File: config.mk
export PLATFORM = ihp-sg13g2
export DESIGN_NAME = hack_boot_loader
export DESIGN_NICKNAME = d
export VERILOG_FILES = /design/src/rtl/hack_boot_pkg.sv /design/src/rtl/hack_byte_pair.sv /design/src/rtl/hack_boot_loader.sv
export SDC_FILE = /design/constraint.sdc
export NUM_CORES = 1
export LEC_CHECK = 0
export BUFFER_PORTS_ARGS = -buffer_cell sg13g2_buf_2
export CORE_UTILIZATION = 50
export CTS_CLUSTER_SIZE = 5
export DETAILED_ROUTE_END_ITERATION = 12
export PLACE_DENSITY = 0.76
export RECOVER_POWER = 100
export SLEW_MARGIN = 25
export SYNTH_ARGS = -nofsm -noshare
export SYNTH_HDL_FRONTEND = slang
export SYNTH_SLANG_ARGS = --single-unit
File: constraint.sdc
create_clock -name clk -period 4.14 [get_ports clk]
set_input_delay 0.828 -clock clk [delete_from_list [all_inputs] [get_ports clk]]
set_output_delay 0.828 -clock clk [all_outputs]
set_load 0.05 [all_outputs]
File: src/rtl/hack_boot_pkg.sv
// Shared types for the Hack boot loader: FSM state encoding, instruction
// word type and the checksum seed.
package hack_boot_pkg;

  typedef enum logic [3:0] {
    IDLE,
    LEN_HI,
    LEN_LO,
    DAT_HI,
    DAT_LO,
    CK_HI,
    CK_LO,
    RUN,
    ERROR
  } boot_state_t;

  typedef logic [15:0] word_t;

  localparam word_t CKSUM_INIT = 16'h0000;

  // States in which the loader is consuming the byte stream.
  function automatic logic is_loading(boot_state_t s);
    return (s == LEN_HI) || (s == LEN_LO) || (s == DAT_HI) ||
           (s == DAT_LO) || (s == CK_HI)  || (s == CK_LO);
  endfunction

endpackage

File: src/rtl/hack_byte_pair.sv
// Big-endian byte-pair assembler: the first accepted byte is held as the
// high half, the second completes the word and raises word_valid in that
// same cycle. clr re-aligns the pairing at the start of a new image.
module hack_byte_pair
  import hack_boot_pkg::*;
(
  input  logic       clk,
  input  logic       reset,
  input  logic       clr,
  input  logic       byte_valid,
  input  logic [7:0] byte_data,
  output word_t      word,
  output logic       word_valid
);

  logic [7:0] hi_q;
  logic       phase_q;

  // Capture the high byte and track which half of the pair comes next.
  always_ff @(posedge clk or posedge reset) begin
    if (reset) begin
      hi_q    <= '0;
      phase_q <= 1'b0;
    end else if (clr) begin
      phase_q <= 1'b0;
    end else if (byte_valid) begin
      if (!phase_q) hi_q <= byte_data;
      phase_q <= ~phase_q;
    end
  end

  assign word       = {hi_q, byte_data};
  assign word_valid = byte_valid && phase_q;

endmodule

File: src/rtl/hack_boot_loader.sv
// Hack CPU boot sequencer: receives LEN, N instruction words and an
// optional checksum as a big-endian byte stream, writes the words into
// instruction ROM from address 0 and then releases the CPU from reset.
// Optional feature macro: HACK_BOOT_CKSUM_EN (16-bit checksum trailer).
module hack_boot_loader
  import hack_boot_pkg::*;
#(
  parameter int ROM_AW = 15
) (
  input  logic              clk,
  input  logic              reset,
  input  logic              start,
  input  logic              rx_valid,
  input  logic [7:0]        rx_data,
  output logic              rx_ready,
  output logic              rom_we,
  output logic [ROM_AW-1:0] rom_addr,
  output logic [15:0]       rom_wdata,
  output logic              cpu_reset,
  output logic              busy,
  output logic              done,
  output logic              err
);

  typedef logic [16:0] count_t;

  localparam count_t CAP = count_t'(1) << ROM_AW;
`ifdef HACK_BOOT_CKSUM_EN
  localparam boot_state_t POST_DATA = CK_HI;
`else
  localparam boot_state_t POST_DATA = RUN;
`endif

  boot_state_t state_q, state_n;
  word_t       len_q;
  count_t      idx_q;
  word_t       pair_word;
  logic        pair_valid;
  logic        fire;
  logic        start_ok;

  assign fire     = rx_valid && rx_ready;
  assign start_ok = start && !is_loading(state_q);

  hack_byte_pair u_pair (
    .clk        (clk),
    .reset      (reset),
    .clr        (start_ok),
    .byte_valid (fire),
    .byte_data  (rx_data),
    .word       (pair_word),
    .word_valid (pair_valid)
  );

`ifdef HACK_BOOT_CKSUM_EN
  word_t sum_q;

  // Running mod-2^16 sum of data words, restarted with each load.
  always_ff @(posedge clk or posedge reset) begin
    if (reset) begin
      sum_q <= CKSUM_INIT;
    end else if (start_ok) begin
      sum_q <= CKSUM_INIT;
    end else if (state_q == DAT_LO && pair_valid) begin
      sum_q <= sum_q + pair_word;
    end
  end
`endif

  // Next-state decode driven by completed byte pairs.
  always_comb begin
    state_n = state_q;
    case (state_q)
      IDLE, RUN, ERROR: if (start) state_n = LEN_HI;
      LEN_HI:           if (fire) state_n = LEN_LO;
      LEN_LO: begin
        if (pair_valid) begin
          if ({1'b0, pair_word} > CAP)  state_n = ERROR;
          else if (pair_word == '0)     state_n = POST_DATA;
          else                          state_n = DAT_HI;
        end
      end
      DAT_HI:           if (fire) state_n = DAT_LO;
      DAT_LO: begin
        if (pair_valid) begin
          if (idx_q + 17'd1 == {1'b0, len_q}) state_n = POST_DATA;
          else                                state_n = DAT_HI;
        end
      end
`ifdef HACK_BOOT_CKSUM_EN
      CK_HI:            if (fire) state_n = CK_LO;
      CK_LO: begin
        if (pair_valid) state_n = (pair_word == sum_q) ? RUN : ERROR;
      end
`endif
      default:          state_n = IDLE;
    endcase
  end

  // State register; outputs are registered from the next state so that
  // they change on the same edge as the state they describe.
  always_ff @(posedge clk or posedge reset) begin
    if (reset) begin
      state_q   <= IDLE;
      rx_ready  <= 1'b0;
      busy      <= 1'b0;
      done      <= 1'b0;
      err       <= 1'b0;
      cpu_reset <= 1'b1;
      rom_we    <= 1'b0;
      rom_addr  <= '0;
      rom_wdata <= '0;
      len_q     <= '0;
      idx_q     <= '0;
    end else begin
      state_q   <= state_n;
      rx_ready  <= is_loading(state_n);
      busy      <= is_loading(state_n);
      done      <= (state_n == RUN);
      err       <= (state_n == ERROR);
      cpu_reset <= (state_n != RUN);
      rom_we    <= 1'b0;
      if (start_ok) idx_q <= '0;
      if (state_q == LEN_LO && pair_valid) len_q <= pair_word;
      if (state_q == DAT_LO && pair_valid) begin
        rom_we    <= 1'b1;
        rom_addr  <= idx_q[ROM_AW-1:0];
        rom_wdata <= pair_word;
        idx_q     <= idx_q + 17'd1;
      end
    end
  end

endmodule

Word level (Yosys, flattened, before mapping)
Index checks and enable logic that the tools add are counted.

Flip-flop bits (word level): 82. Latch bits: 0. Bits in writable memories: 0. Memory bits (read-only): 0. Input bits: 12. Word-level logic and storage cells: 70. Memories: 0.

$add $sub $neg: 1. $mul: 0. Divide/modulo/power cells: 0. $lt $le $gt $ge: 1. Eq/ne operators: 18. Shift-type cells: 0. Mux-type cells: 14. Bitwise logic cells: 2. Reductions and logical operators: 22.

Operator list (count): $mux 17 (2); $eq 4x3->1 const B (8); $mux 4 (6); $pmux 4 s5 (1); $add 17x1->17 const B (1); $eq 17x16->1 (1); $eq 4x2->1 const B (4); $gt 16x16->1 const B (1); $logic_not 16->1 (1); $logic_or 1x1->1 (10); $eq 4x1->1 const B (2); $eq 4x4->1 const B (2); $mux 3 (2); $logic_and 1x1->1 (5); $logic_not 4->1 (1); $ne 4x3->1 const B (1); $reduce_bool 2->1 (2); $mux 1 (3); $reduce_and 3->1 (1); $reduce_or 3->1 (1); $not 1->1 (2); $logic_not 1->1 (1).

Depth between registers and ports, before layout
Gate-level depths: netlist of the first run.

Word-level depth: 11. Gate-level depth with buffers: 10.

Cells and area by module
Synthesis of the first run repeated with hierarchy kept, for this count alone.

Cells, all modules: 394. Area total of the unflattened synthesis: 7353.6 µm².

By module, submodules not included: hack_boot_loader (times used 1, cells an instance 363, area each 6646.0 µm²); hack_byte_pair (times used 1, cells an instance 31, area each 707.6 µm²).

Worst setup path before layout of the first run
No wires, ideal clock.

Path kind: input-to-reg. Start: in rx_valid. End: reg busy. Data arrival time: 1773 ps. Data required time: 4022 ps. Setup slack: 2249 ps. Stages on the path: 9. Buffers on the path: 1. Cell sequence: and3_1 -> nand3_1 -> buf_1 -> inv_1 -> nand3_1 -> a221oi_1 -> and4_1 -> a21oi_2 -> mux2_1.

Longest elaborated chain between the ends: 10. Elaborated cells between the ends (all ways): 18. Those cells by class: 6 x eq/ne; 5 x mux; 7 x reduce/logical.

RTL lines: from (decl) (line hack_boot_loader.sv:13) `input logic rx_valid,`; $logic_and 1x1->1 * (line hack_boot_loader.sv:42) `assign fire = rx_valid && rx_ready;`; $logic_and 1x1->1 (line hack_byte_pair.sv:33) `assign word_valid = byte_valid && phase_q;`; $mux 4, on equally long branches (line hack_boot_loader.sv:85, hack_boot_loader.sv:77); $pmux 4 s5 * (line hack_boot_loader.sv:73) `case (state_q)`; $eq 4x1->1 or $eq 4x2->1 (tied branches) (line hack_boot_pkg.sv:23) `return (s == LEN_HI) || (s == LEN_LO) || (s == DAT_HI) ||`; $logic_or 1x1->1 (3 in series) (line hack_boot_pkg.sv:23); $logic_or 1x1->1 (line hack_boot_pkg.sv:24) `(s == DAT_LO) || (s == CK_HI) || (s == CK_LO);`; $logic_or 1x1->1 * (line hack_boot_pkg.sv:24); to (signal assigned) (line hack_boot_loader.sv:118) `busy <= is_loading(state_n);`; to (decl) (line hack_boot_loader.sv:20) `output logic busy,`.

Every way passes the cells marked *; elsewhere a longest branch is shown, timed or not. A chain may end at the register's enable or synchronous reset.

Final worst setup path of the first run
Start: reg idx_q[1]. End: reg busy.

Longest elaborated chain between the ends: 11. Elaborated cells between the ends (all ways): 16. Those cells by class: 1 x add/sub; 7 x eq/ne; 3 x mux; 5 x reduce/logical.

RTL lines: from (decl) (line hack_boot_loader.sv:36) `count_t idx_q;`; from (signal assigned) (line hack_boot_loader.sv:129) `idx_q <= idx_q + 17'd1;`; $add 17x1->17 * (line hack_boot_loader.sv:86) `if (idx_q + 17'd1 == {1'b0, len_q}) state_n = POST_DATA;`; $eq 17x16->1 * (line hack_boot_loader.sv:86); $mux 3 * (line hack_boot_loader.sv:86); $mux 4 * (line hack_boot_loader.sv:85) `if (pair_valid) begin`; $pmux 4 s5 * (line hack_boot_loader.sv:73); $eq 4x1->1 or $eq 4x2->1 (tied branches) (line hack_boot_pkg.sv:23); $logic_or 1x1->1 (3 in series) (line hack_boot_pkg.sv:23); $logic_or 1x1->1 (line hack_boot_pkg.sv:24); $logic_or 1x1->1 * (line hack_boot_pkg.sv:24).

Marks and branches as above.

==> results of run 1 <==
[through the flow]
step | hold WS, ns | setup slack, ns | cells | utilization | total power [W]
after global routing | 0.303 | 1.80 | 456 | 0.578 | 0.00252
final | 0.280 | 1.94 | 456 | 0.578 | 0.00241
after CTS | 0.290 | 2.27 | 456 | 0.584 | 0.00245
after global placement | 0.275 | 2.03 | 424 | 0.550 | 0.00192
after detailed placement | 0.280 | 1.95 | 424 | 0.550 | 0.00193
after floorplan | 0.296 | 1.70 | 366 | - | 0.00179
[power groups by stage]
stage | sequential [W] | clock (W) | combinational, W
final | 0.00141 | 0.000515 | 0.000486
after floorplan | 0.00150 | 0 | 0.000286
after global placement | 0.00142 | 0 | 0.000494
after CTS | 0.00142 | 0.000524 | 0.000506
after global routing | 0.00143 | 0.000560 | 0.000529
after detailed placement | 0.00143 | 0 | 0.000503
[metal layers]
layer   vias to the layer above  wire [µm]  global-route usage  part of all wire
Metal1                     1517          -                   -                 -
Metal2                     1328       6290               0.176              0.54
Metal3                       38       5280               0.112              0.45
Metal4                        0        171                   0             0.015
Metal5                        -          0                   0                 0
[sequential cells by signal, summed over array words and instances, names as in the netlist, 3 cells and up]
name,flops
state_q,3
len_q,16
rom_wdata,16
idx_q,17
u_pair.hi_q,8
rom_addr,15
[cell usage after synthesis]
cell and instances:
and3_1 4, nand3b_1 4, a21oi_1 8, a21o_1 2, inv_1 11, mux2_2 1, dfrbpq_1 81, o21ai_1 39
nor4_1 6, nor3_1 7, nand2_1 20, buf_1 16, a22oi_1 3, nand2b_1 11, xor2_1 7, mux2_1 56
nor4_2 1, nand4_1 8, a221oi_1 2, or4_1 2, and4_1 2, nor3_2 1, buf_2 2, or3_1 3
a21oi_2 1, and2_1 8, nor2_1 22, or2_1 3, nor2b_1 6, xnor2_1 12, nand3_1 17
[logic make-up after synthesis]
| group | share of synthesized area |
|---|---|
| AND/OR/NAND/NOR | 0.163 |
| multiplexers | 0.145 |
| XOR/XNOR | 0.0385 |
| buffers and inverters | 0.0271 |
| flip-flops | 0.554 |
| AO/OA/AOI/OAI | 0.0737 |
[area by class of cell]
cell class / count / area, µm²
timing repair buffer: 76 / 570
clock inverter: 15 / 81.6
clock buffer: 17 / 392
multi-input combinational: 256 / 2990
fill: 732 / 5890
inverter: 11 / 59.9
sequential: 81 / 3970
[worst paths after layout]
kind / end / startpoint / slack [ns] / depth (start not counted)
max: busy / idx_q[1] / 1.94 / 7
min: rom_addr[8] / rom_addr[8] / 0.28 / 2
max reg2reg: busy / idx_q[1] / 1.94 / 7
min reg2reg: rom_addr[8] / rom_addr[8] / 0.28 / 2
max in group asynchronous: rom_wdata[12] / reset / 2.50 / 6
min in group asynchronous: cpu_reset / reset / 0.77 / 2
[worst max-delay path, delay by kind of cell, from the launching register on]
| family | cells | cell delay (ns) |
|---|---|---|
| AND/OR/NAND/NOR | 3 | 1.16 |
| flip-flops | 1 | 0.28 |
| AO/OA/AOI/OAI | 2 | 0.24 |
| XOR/XNOR | 1 | 0.21 |
| multiplexers | 1 | 0.20 |
==> impl_metrics.yaml, run 1 <==
finish:
  finalNetCount: 455
  final_area_um2: 8060
  final_common_cell: "dfrbpq_1"
  drive_above_1_share: 0.0636
  areaGrowthSynthToFinish_pct: 12.5
  most-common-layout-cells: "dfrbpq_1 (81), buf_1 (66), mux2_1 (56), o21ai_1 (39), inv_1 (26)"
  diodes: 0
cts:
  clockBufferDepth: 2
  hold_buffers: 0
  cts-root-buf: "buf_4"
  cts_setup_buffers: 0
  cts_resized: 0
  cts_num_sinks: 81
  cts_max_level: 4
  cts_buffers: 17
  cts_tree: "done"
  cts.clk_slew.worst_paths_ns: 0.03
  clk_latency_ns: 0.34
synth:
  yosys_warnings: 1
  yosys-top-cells-area: "dfrbpq_1 (55%), mux2_1 (14%), o21ai_1 (4.9%), xnor2_1 (2.4%), nor2_1 (2.2%)"
  synth_cell_types: 31
  syn_inst: 366
  synth_top_area_cell: "dfrbpq_1"
  synth_area_um2: 7170
  syn-num-nets: 378
  ys_seq_area_frac: 0.554
  synth_top_area_share: 0.554
  synth-seq-cells: 81
  syn_avg_cell_area_um2: 19.6
timing:
  setup_viol: 0
  fin_skew_ns: 0.00883
  period_share: 0.530
  hold_violations: 0
  worst_pin_slew_ns: 0.601
  finalSetupTns_ns: 0
  min_period_ns: 2.20
  final_max_slew_viol_count: 0
  fanout_violations: 1
  rsz0062_at_grt: "false"
  slew_headroom: 0.760
  maxClockFrequency_ghz: 0.456
global_route:
  antenna_found_initial: 0
  grt_pass1_wl_um: 19300
  grt_overflow: 0
  grt_pass1_vias: 2970
  grt_max_degree: 17
  grtUsageTotal: 0.0702
power:
  p_sw_frac: 0.243
  p_comb_frac: 0.201
  p_sw_w: 0.000586
  seqPwrFrac: 0.585
  p_per_area_nw_per_um2: 299
  p_leak_nw: 412
  pwr-share-clk: 0.213
  irDropWorstVdd_mv: 4.18
  internal_power_w: 0.00183
detailed_routing:
  routedWlPerCell_um: 25.7
  first_pass_iters: 4
  wirelength_um: 11700
  viasPerCell: 6.32
  postRouteAntennaNets: 0
  post-route-drc-count: 0
  dr.first_iter.drc_count: 177
  route.vias.total: 2883
placed_design:
  place_congestion: 0.495
  place_area_um2: 7670
  hpwl_um: 9010
  numPortBuffers: 48
floorplan:
  die_h_um: 155
  core_um2: 13900
  die_w_um: 155
  taps: 0
  io_pins: 49
  rows: 31
  initial_core_util: 0.514
  die_area_um2: 23900
worst_setup_path:
  crit_chain: "nand4_1 -> nor4_1 -> xor2_1 -> or3_1 -> a22oi_1 -> a21oi_1 -> mux2_1"
  critPathRequiredTime_ns: 4.36
  slowest_stage: "nor4_1"
  arrival_ns: 2.41
  slowest_delay_ns: 0.60
  crit_type: "reg -> reg"
  critPathCaptureType: "flip-flop"
  crit_fanout: 8
  crit_path_start_kind: "flip-flop"
run:
  drv_cap: 0
hold_path:
  hold_class: "reg -> reg"
outcome:
  status: "finished, violations left"
  violations: "max-fanout violations"
No activity file was read; power rests on OpenSTA's default activity.
==> inputs of run 2 (changes only) <==
PLACE_DENSITY = 0.79   (was 0.76)
clock period = 1.9 ns   (was 4.14 ns; I/O delays follow)
==> impl_metrics.yaml, run 2 (synthesis gave the netlist of run 1 again) <==
outcome:
  status: "finished, violations left"
  violations: "max-fanout violations"
global_route:
  grt_max_degree: 17
  grtUsageTotal: 0.0730
  grt_overflow: 0
  grt_pass1_wl_um: 19900
  antenna_found_initial: 0
  grt_pass1_vias: 3059
worst_setup_path:
  critPathRequiredTime_ns: 2.12
  critPathTopFamily: "simple AND/OR/NAND/NOR gates"
  crit_chain: "nand4_1 -> buf_1 -> nor4_1 -> xnor2_1 -> nor2_1 -> and4_1 -> a21oi_2 -> mux2_1"
  arrival_ns: 1.89
  rrSetupSlack_ns: 0.23
  crit_type: "reg -> reg"
  slowest_stage: "nor4_1"
  critPathBufInv: 1
  critPathCaptureType: "flip-flop"
  slowest_delay_ns: 0.31
  crit_fanout: 8
  crit_path_start_kind: "flip-flop"
cts:
  clk_latency_ns: 0.33
  cts_setup_buffers: 0
  hold_buffers: 0
  cts_num_sinks: 81
  cts_buffers: 17
  cts_resized: 0
  cts_tree: "done"
  cts.clk_slew.worst_paths_ns: 0.04
  cts_max_level: 4
  cts-root-buf: "buf_4"
  clockBufferDepth: 2
finish:
  areaGrowthSynthToFinish_pct: 14.0
  diodes: 0
  final_area_um2: 8170
  multiInputGateArea_um2: 3000
  most-common-layout-cells: "dfrbpq_1 (81), buf_1 (78), mux2_1 (56), o21ai_1 (39), inv_1 (26)"
  top_regs: "idx_q x17, len_q x16, rom_wdata x16"
  drive_above_1_share: 0.0682
  fillCellCount: 714
  final_common_cell: "dfrbpq_1"
  finalNetCount: 468
  top_register: "idx_q"
  largest_reg_flops: 17
  seqCellArea_um2: 3970
floorplan:
  die_h_um: 155
  rows: 31
  die_w_um: 155
  initial_core_util: 0.514
  taps: 0
  core_um2: 13900
  io_pins: 49
  die_area_um2: 23900
detailed_routing:
  routedWlPerCell_um: 25.9
  wirelength_um: 12200
  first_pass_iters: 4
  postRouteAntennaNets: 0
  dr.first_iter.drc_count: 154
  post-route-drc-count: 0
  viasPerCell: 6.17
  route.vias.total: 2892
timing:
  worst_pin_slew_ns: 0.311
  hold_violations: 0
  finalSetupTns_ns: 0
  min_period_ns: 1.67
  fanout_violations: 1
  slew_headroom: 0.876
  final_max_slew_viol_count: 0
  period_share: 0.881
  rsz0062_at_grt: "false"
  maxClockFrequency_ghz: 0.598
  fin_skew_ns: 0.00426
  setup_viol: 0
power:
  irDropWorstVdd_mv: 6.12
  p_leak_nw: 408
  p_per_area_nw_per_um2: 644
placed_design:
  hpwl_um: 9350
  place_area_um2: 7770
  place_congestion: 0.516
  numPortBuffers: 48
hold_path:
  hold_class: "in -> reg"
run:
  drv_cap: 0
[run 2: cell types whose count changed in the layout (fill, tap and decap cells not counted)]
cell     previous run  this run
buf_1              66        78
a21oi_1             9         8
a21oi_2             0         1
buf_2              10        11
nor4_1              7         6
nor4_2              0         1
[run 2: layout make-up]
| cell class | instances | area share |
|---|---|---|
| flip-flops and latches | 81 | 0.486 |
| clock inverters | 15 | 0.00999 |
| inverters | 11 | 0.00733 |
| clock buffers | 17 | 0.0480 |
| multi-input cells | 256 | 0.368 |
| repair buffers | 89 | 0.0815 |
[run 2: metrics by stage]
stage	setup WS, ns	hold WS (ns)	std cells	power [W]	utilization
finish	0.226	0.235	469	0.00527	0.586
global route	0.105	0.203	469	0.00551	0.586
CTS	0.238	0.222	469	0.00534	0.591
detailed placement	0.196	0.282	437	0.00422	0.557
global placement	0.287	0.273	437	0.00418	0.557
floorplan	0.421	0.296	366	0.00389	-
[run 2: worst reg2reg max path: stages, from the launching register on]
cell and delay [ns]:
dfrbpq_1 0.26, nand4_1 0.14, buf_1 0.17, nor4_1 0.31, xnor2_1 0.14, nor2_1 0.08
and4_1 0.21, a21oi_2 0.11, mux2_1 0.15
[run 2: path summary, 6_finish.rpt]
check | from | to | cells after the start
hold reg to reg | rom_addr[12] | rom_addr[12] | 2
setup / recovery | idx_q[2] | busy | 8
setup reg to reg | idx_q[2] | busy | 8
max in group asynchronous | reset | busy | 4
hold / removal | start | err | 2
min in group asynchronous | reset | rom_wdata[11] | 2
[run 2: layer usage]
layer | vias to the layer above | routed length [µm] | GRT usage
Metal5 | - | 0 | 0
Metal2 | 1271 | 6360 | 0.186
Metal3 | 68 | 5380 | 0.114
Metal4 | 0 | 407 | 0
Metal1 | 1553 | - | -
[run 2: power by group]
| part | internal, W | total [W] | switching [W] |
|---|---|---|---|
| clock network | 0.000658 | 0.00111 | 0.000454 |
| registers | 0.00286 | 0.00308 | 0.000220 |
| logic | 0.000464 | 0.00107 | 0.000609 |
| total | 0.00398 | 0.00527 | 0.00128 |
==> inputs of run 3 (changes only) <==
GPL_TIMING_DRIVEN = 1   (was unset)
RECOVER_POWER = 50   (was 100)
==> impl_metrics.yaml, run 3 (synthesis gave the netlist of run 1 again) <==
outcome:
  status: "finished, violations left"
  violations: "max-fanout violations"
timing:
  slew_headroom: 0.878
  period_share: 0.880
  hold_violations: 0
  fin_skew_ns: 0.00384
  finalSetupTns_ns: 0
  rsz0062_at_grt: "false"
  worst_pin_slew_ns: 0.307
  setup_viol: 0
  final_max_slew_viol_count: 0
  setup_ws_ns: 0.227
  maxClockFrequency_ghz: 0.598
  fanout_violations: 1
  min_period_ns: 1.67
floorplan:
  io_pins: 49
  die_area_um2: 23900
  initial_core_util: 0.514
  die_w_um: 155
  taps: 0
  die_h_um: 155
  rows: 31
  core_um2: 13900
cts:
  cts_setup_buffers: 0
  cts.clk_slew.worst_paths_ns: 0.04
  cts_max_level: 4
  clockBufferDepth: 2
  clk_latency_ns: 0.33
  cts-root-buf: "buf_4"
  cts_num_sinks: 81
  hold_buffers: 0
  cts_buffers: 17
  cts_tree: "done"
  cts_resized: 0
worst_setup_path:
  critPathTopFamily: "simple AND/OR/NAND/NOR gates"
  rrSetupSlack_ns: 0.23
  critPathCaptureType: "flip-flop"
  arrival_ns: 1.89
  crit_type: "reg -> reg"
  crit_chain: "nand4_1 -> buf_1 -> nor4_1 -> xnor2_1 -> nor2_1 -> and4_1 -> a21oi_2 -> mux2_1"
  crit_fanout: 8
  r2r-start: "idx_q[2]"
  r2r_cells: 8
  slowest_stage: "nor4_1"
  slowest_delay_ns: 0.31
  critPathRequiredTime_ns: 2.12
  critPathBufInv: 1
  timing.rr.end: "busy"
  crit_path_start_kind: "flip-flop"
detailed_routing:
  routedWlPerCell_um: 25.9
  post-route-drc-count: 0
  wirelength_um: 12100
  route.vias.total: 2902
  postRouteAntennaNets: 0
  first_pass_iters: 4
  dr.first_iter.drc_count: 169
  viasPerCell: 6.19
power:
  p_per_area_nw_per_um2: 645
  p_comb_frac: 0.207
  p_leak_nw: 409
  pwr-share-clk: 0.210
  internal_power_w: 0.00401
  p_sw_w: 0.00129
  seqPwrFrac: 0.582
  total_power_w: 0.00530
  p_sw_frac: 0.243
  irDropWorstVdd_mv: 6.16
finish:
  drive_above_1_share: 0.117
  fillCellCount: 708
  top_regs: "idx_q x17, len_q x16, rom_wdata x16"
  final_common_cell: "dfrbpq_1"
  largest_reg_flops: 17
  diodes: 0
  finalNetCount: 468
  final_cells: 469
  top_register: "idx_q"
  areaGrowthSynthToFinish_pct: 14.6
  most-common-layout-cells: "dfrbpq_1 (81), mux2_1 (56), buf_1 (55), o21ai_1 (39), buf_2 (34)"
global_route:
  grt_pass1_vias: 3059
  grt_busiest_layer: "Metal2"
  grt_pass1_wl_um: 19900
  grt_max_degree: 17
  antenna_found_initial: 0
  grtUsageTotal: 0.0730
  grt_overflow: 0
  grt_use_metal4: 0
  use_metal2: 0.186
  use_metal3: 0.114
placed_design:
  hpwl_um: 9350
  numPortBuffers: 48
  place_congestion: 0.516
  dp_cells: 437
  dp_slack_ns: 0.196
hold_path:
  whs_endpoint: "err"
  hold_class: "in -> reg"
  min_path_cells: 2
  min_from: "start"
run:
  drv_cap: 0
run 3: changes by cell type in the layout (fill, tap and decap cells not counted):
cell   previous run  this run
buf_2            11        34
buf_1            78        55
run 3: power groups by stage:
stage	logic, W	clock network (W)	registers, W
after CTS	0.00112	0.00114	0.00309
final	0.00110	0.00111	0.00308
after global routing	0.00119	0.00122	0.00313
after floorplan	0.000623	0	0.00327
after detailed placement	0.00111	0	0.00311
after global placement	0.00108	0	0.00310
run 3: cell type report:
type | instances | area (µm²) | area share
Timing Repair Buffer | 89 | 708 | 0.0861
Inverter | 11 | 59.9 | 0.00729
Sequential cell | 81 | 3970 | 0.483
Clock buffer | 17 | 392 | 0.0477
Clock inverter | 15 | 81.6 | 0.00994
Multi-Input combinational cell | 256 | 3000 | 0.366
run 3: per-stage QoR:
| step | area, µm² | hold slack, ns | util |
|---|---|---|---|
| finish | 8210 | 0.236 | 0.589 |
| global route | 8210 | 0.203 | 0.589 |
| CTS | 8240 | 0.222 | 0.591 |
| detailed placement | 7770 | 0.282 | 0.557 |
| global placement | 7770 | 0.273 | 0.557 |
| floorplan | 7170 | 0.296 | - |
run 3: how the worst max path moves through the flow:
| stage | slack [ns] | to | cells after the start | start |
|---|---|---|---|---|
| 2_1_floorplan | 0.42 | busy | 7 | idx_q[6] |
| 3_3_place_gp | 0.29 | rom_wdata[5] | 8 | rx_valid |
| 3_5_place_dp | 0.20 | rom_wdata[5] | 8 | rx_valid |
| 4_1_cts | 0.24 | busy | 8 | idx_q[2] |
| 5_1_grt | 0.10 | busy | 8 | idx_q[2] |
| 6_report | 0.23 | busy | 8 | idx_q[2] |
run 3: routing by layer:
layer | vias up | part of all wire | routed length, µm
Metal1 | 1553 | - | -
Metal2 | 1272 | 0.51 | 6240
Metal3 | 77 | 0.44 | 5390
Metal4 | 0 | 0.041 | 500
Metal5 | - | 0 | 0
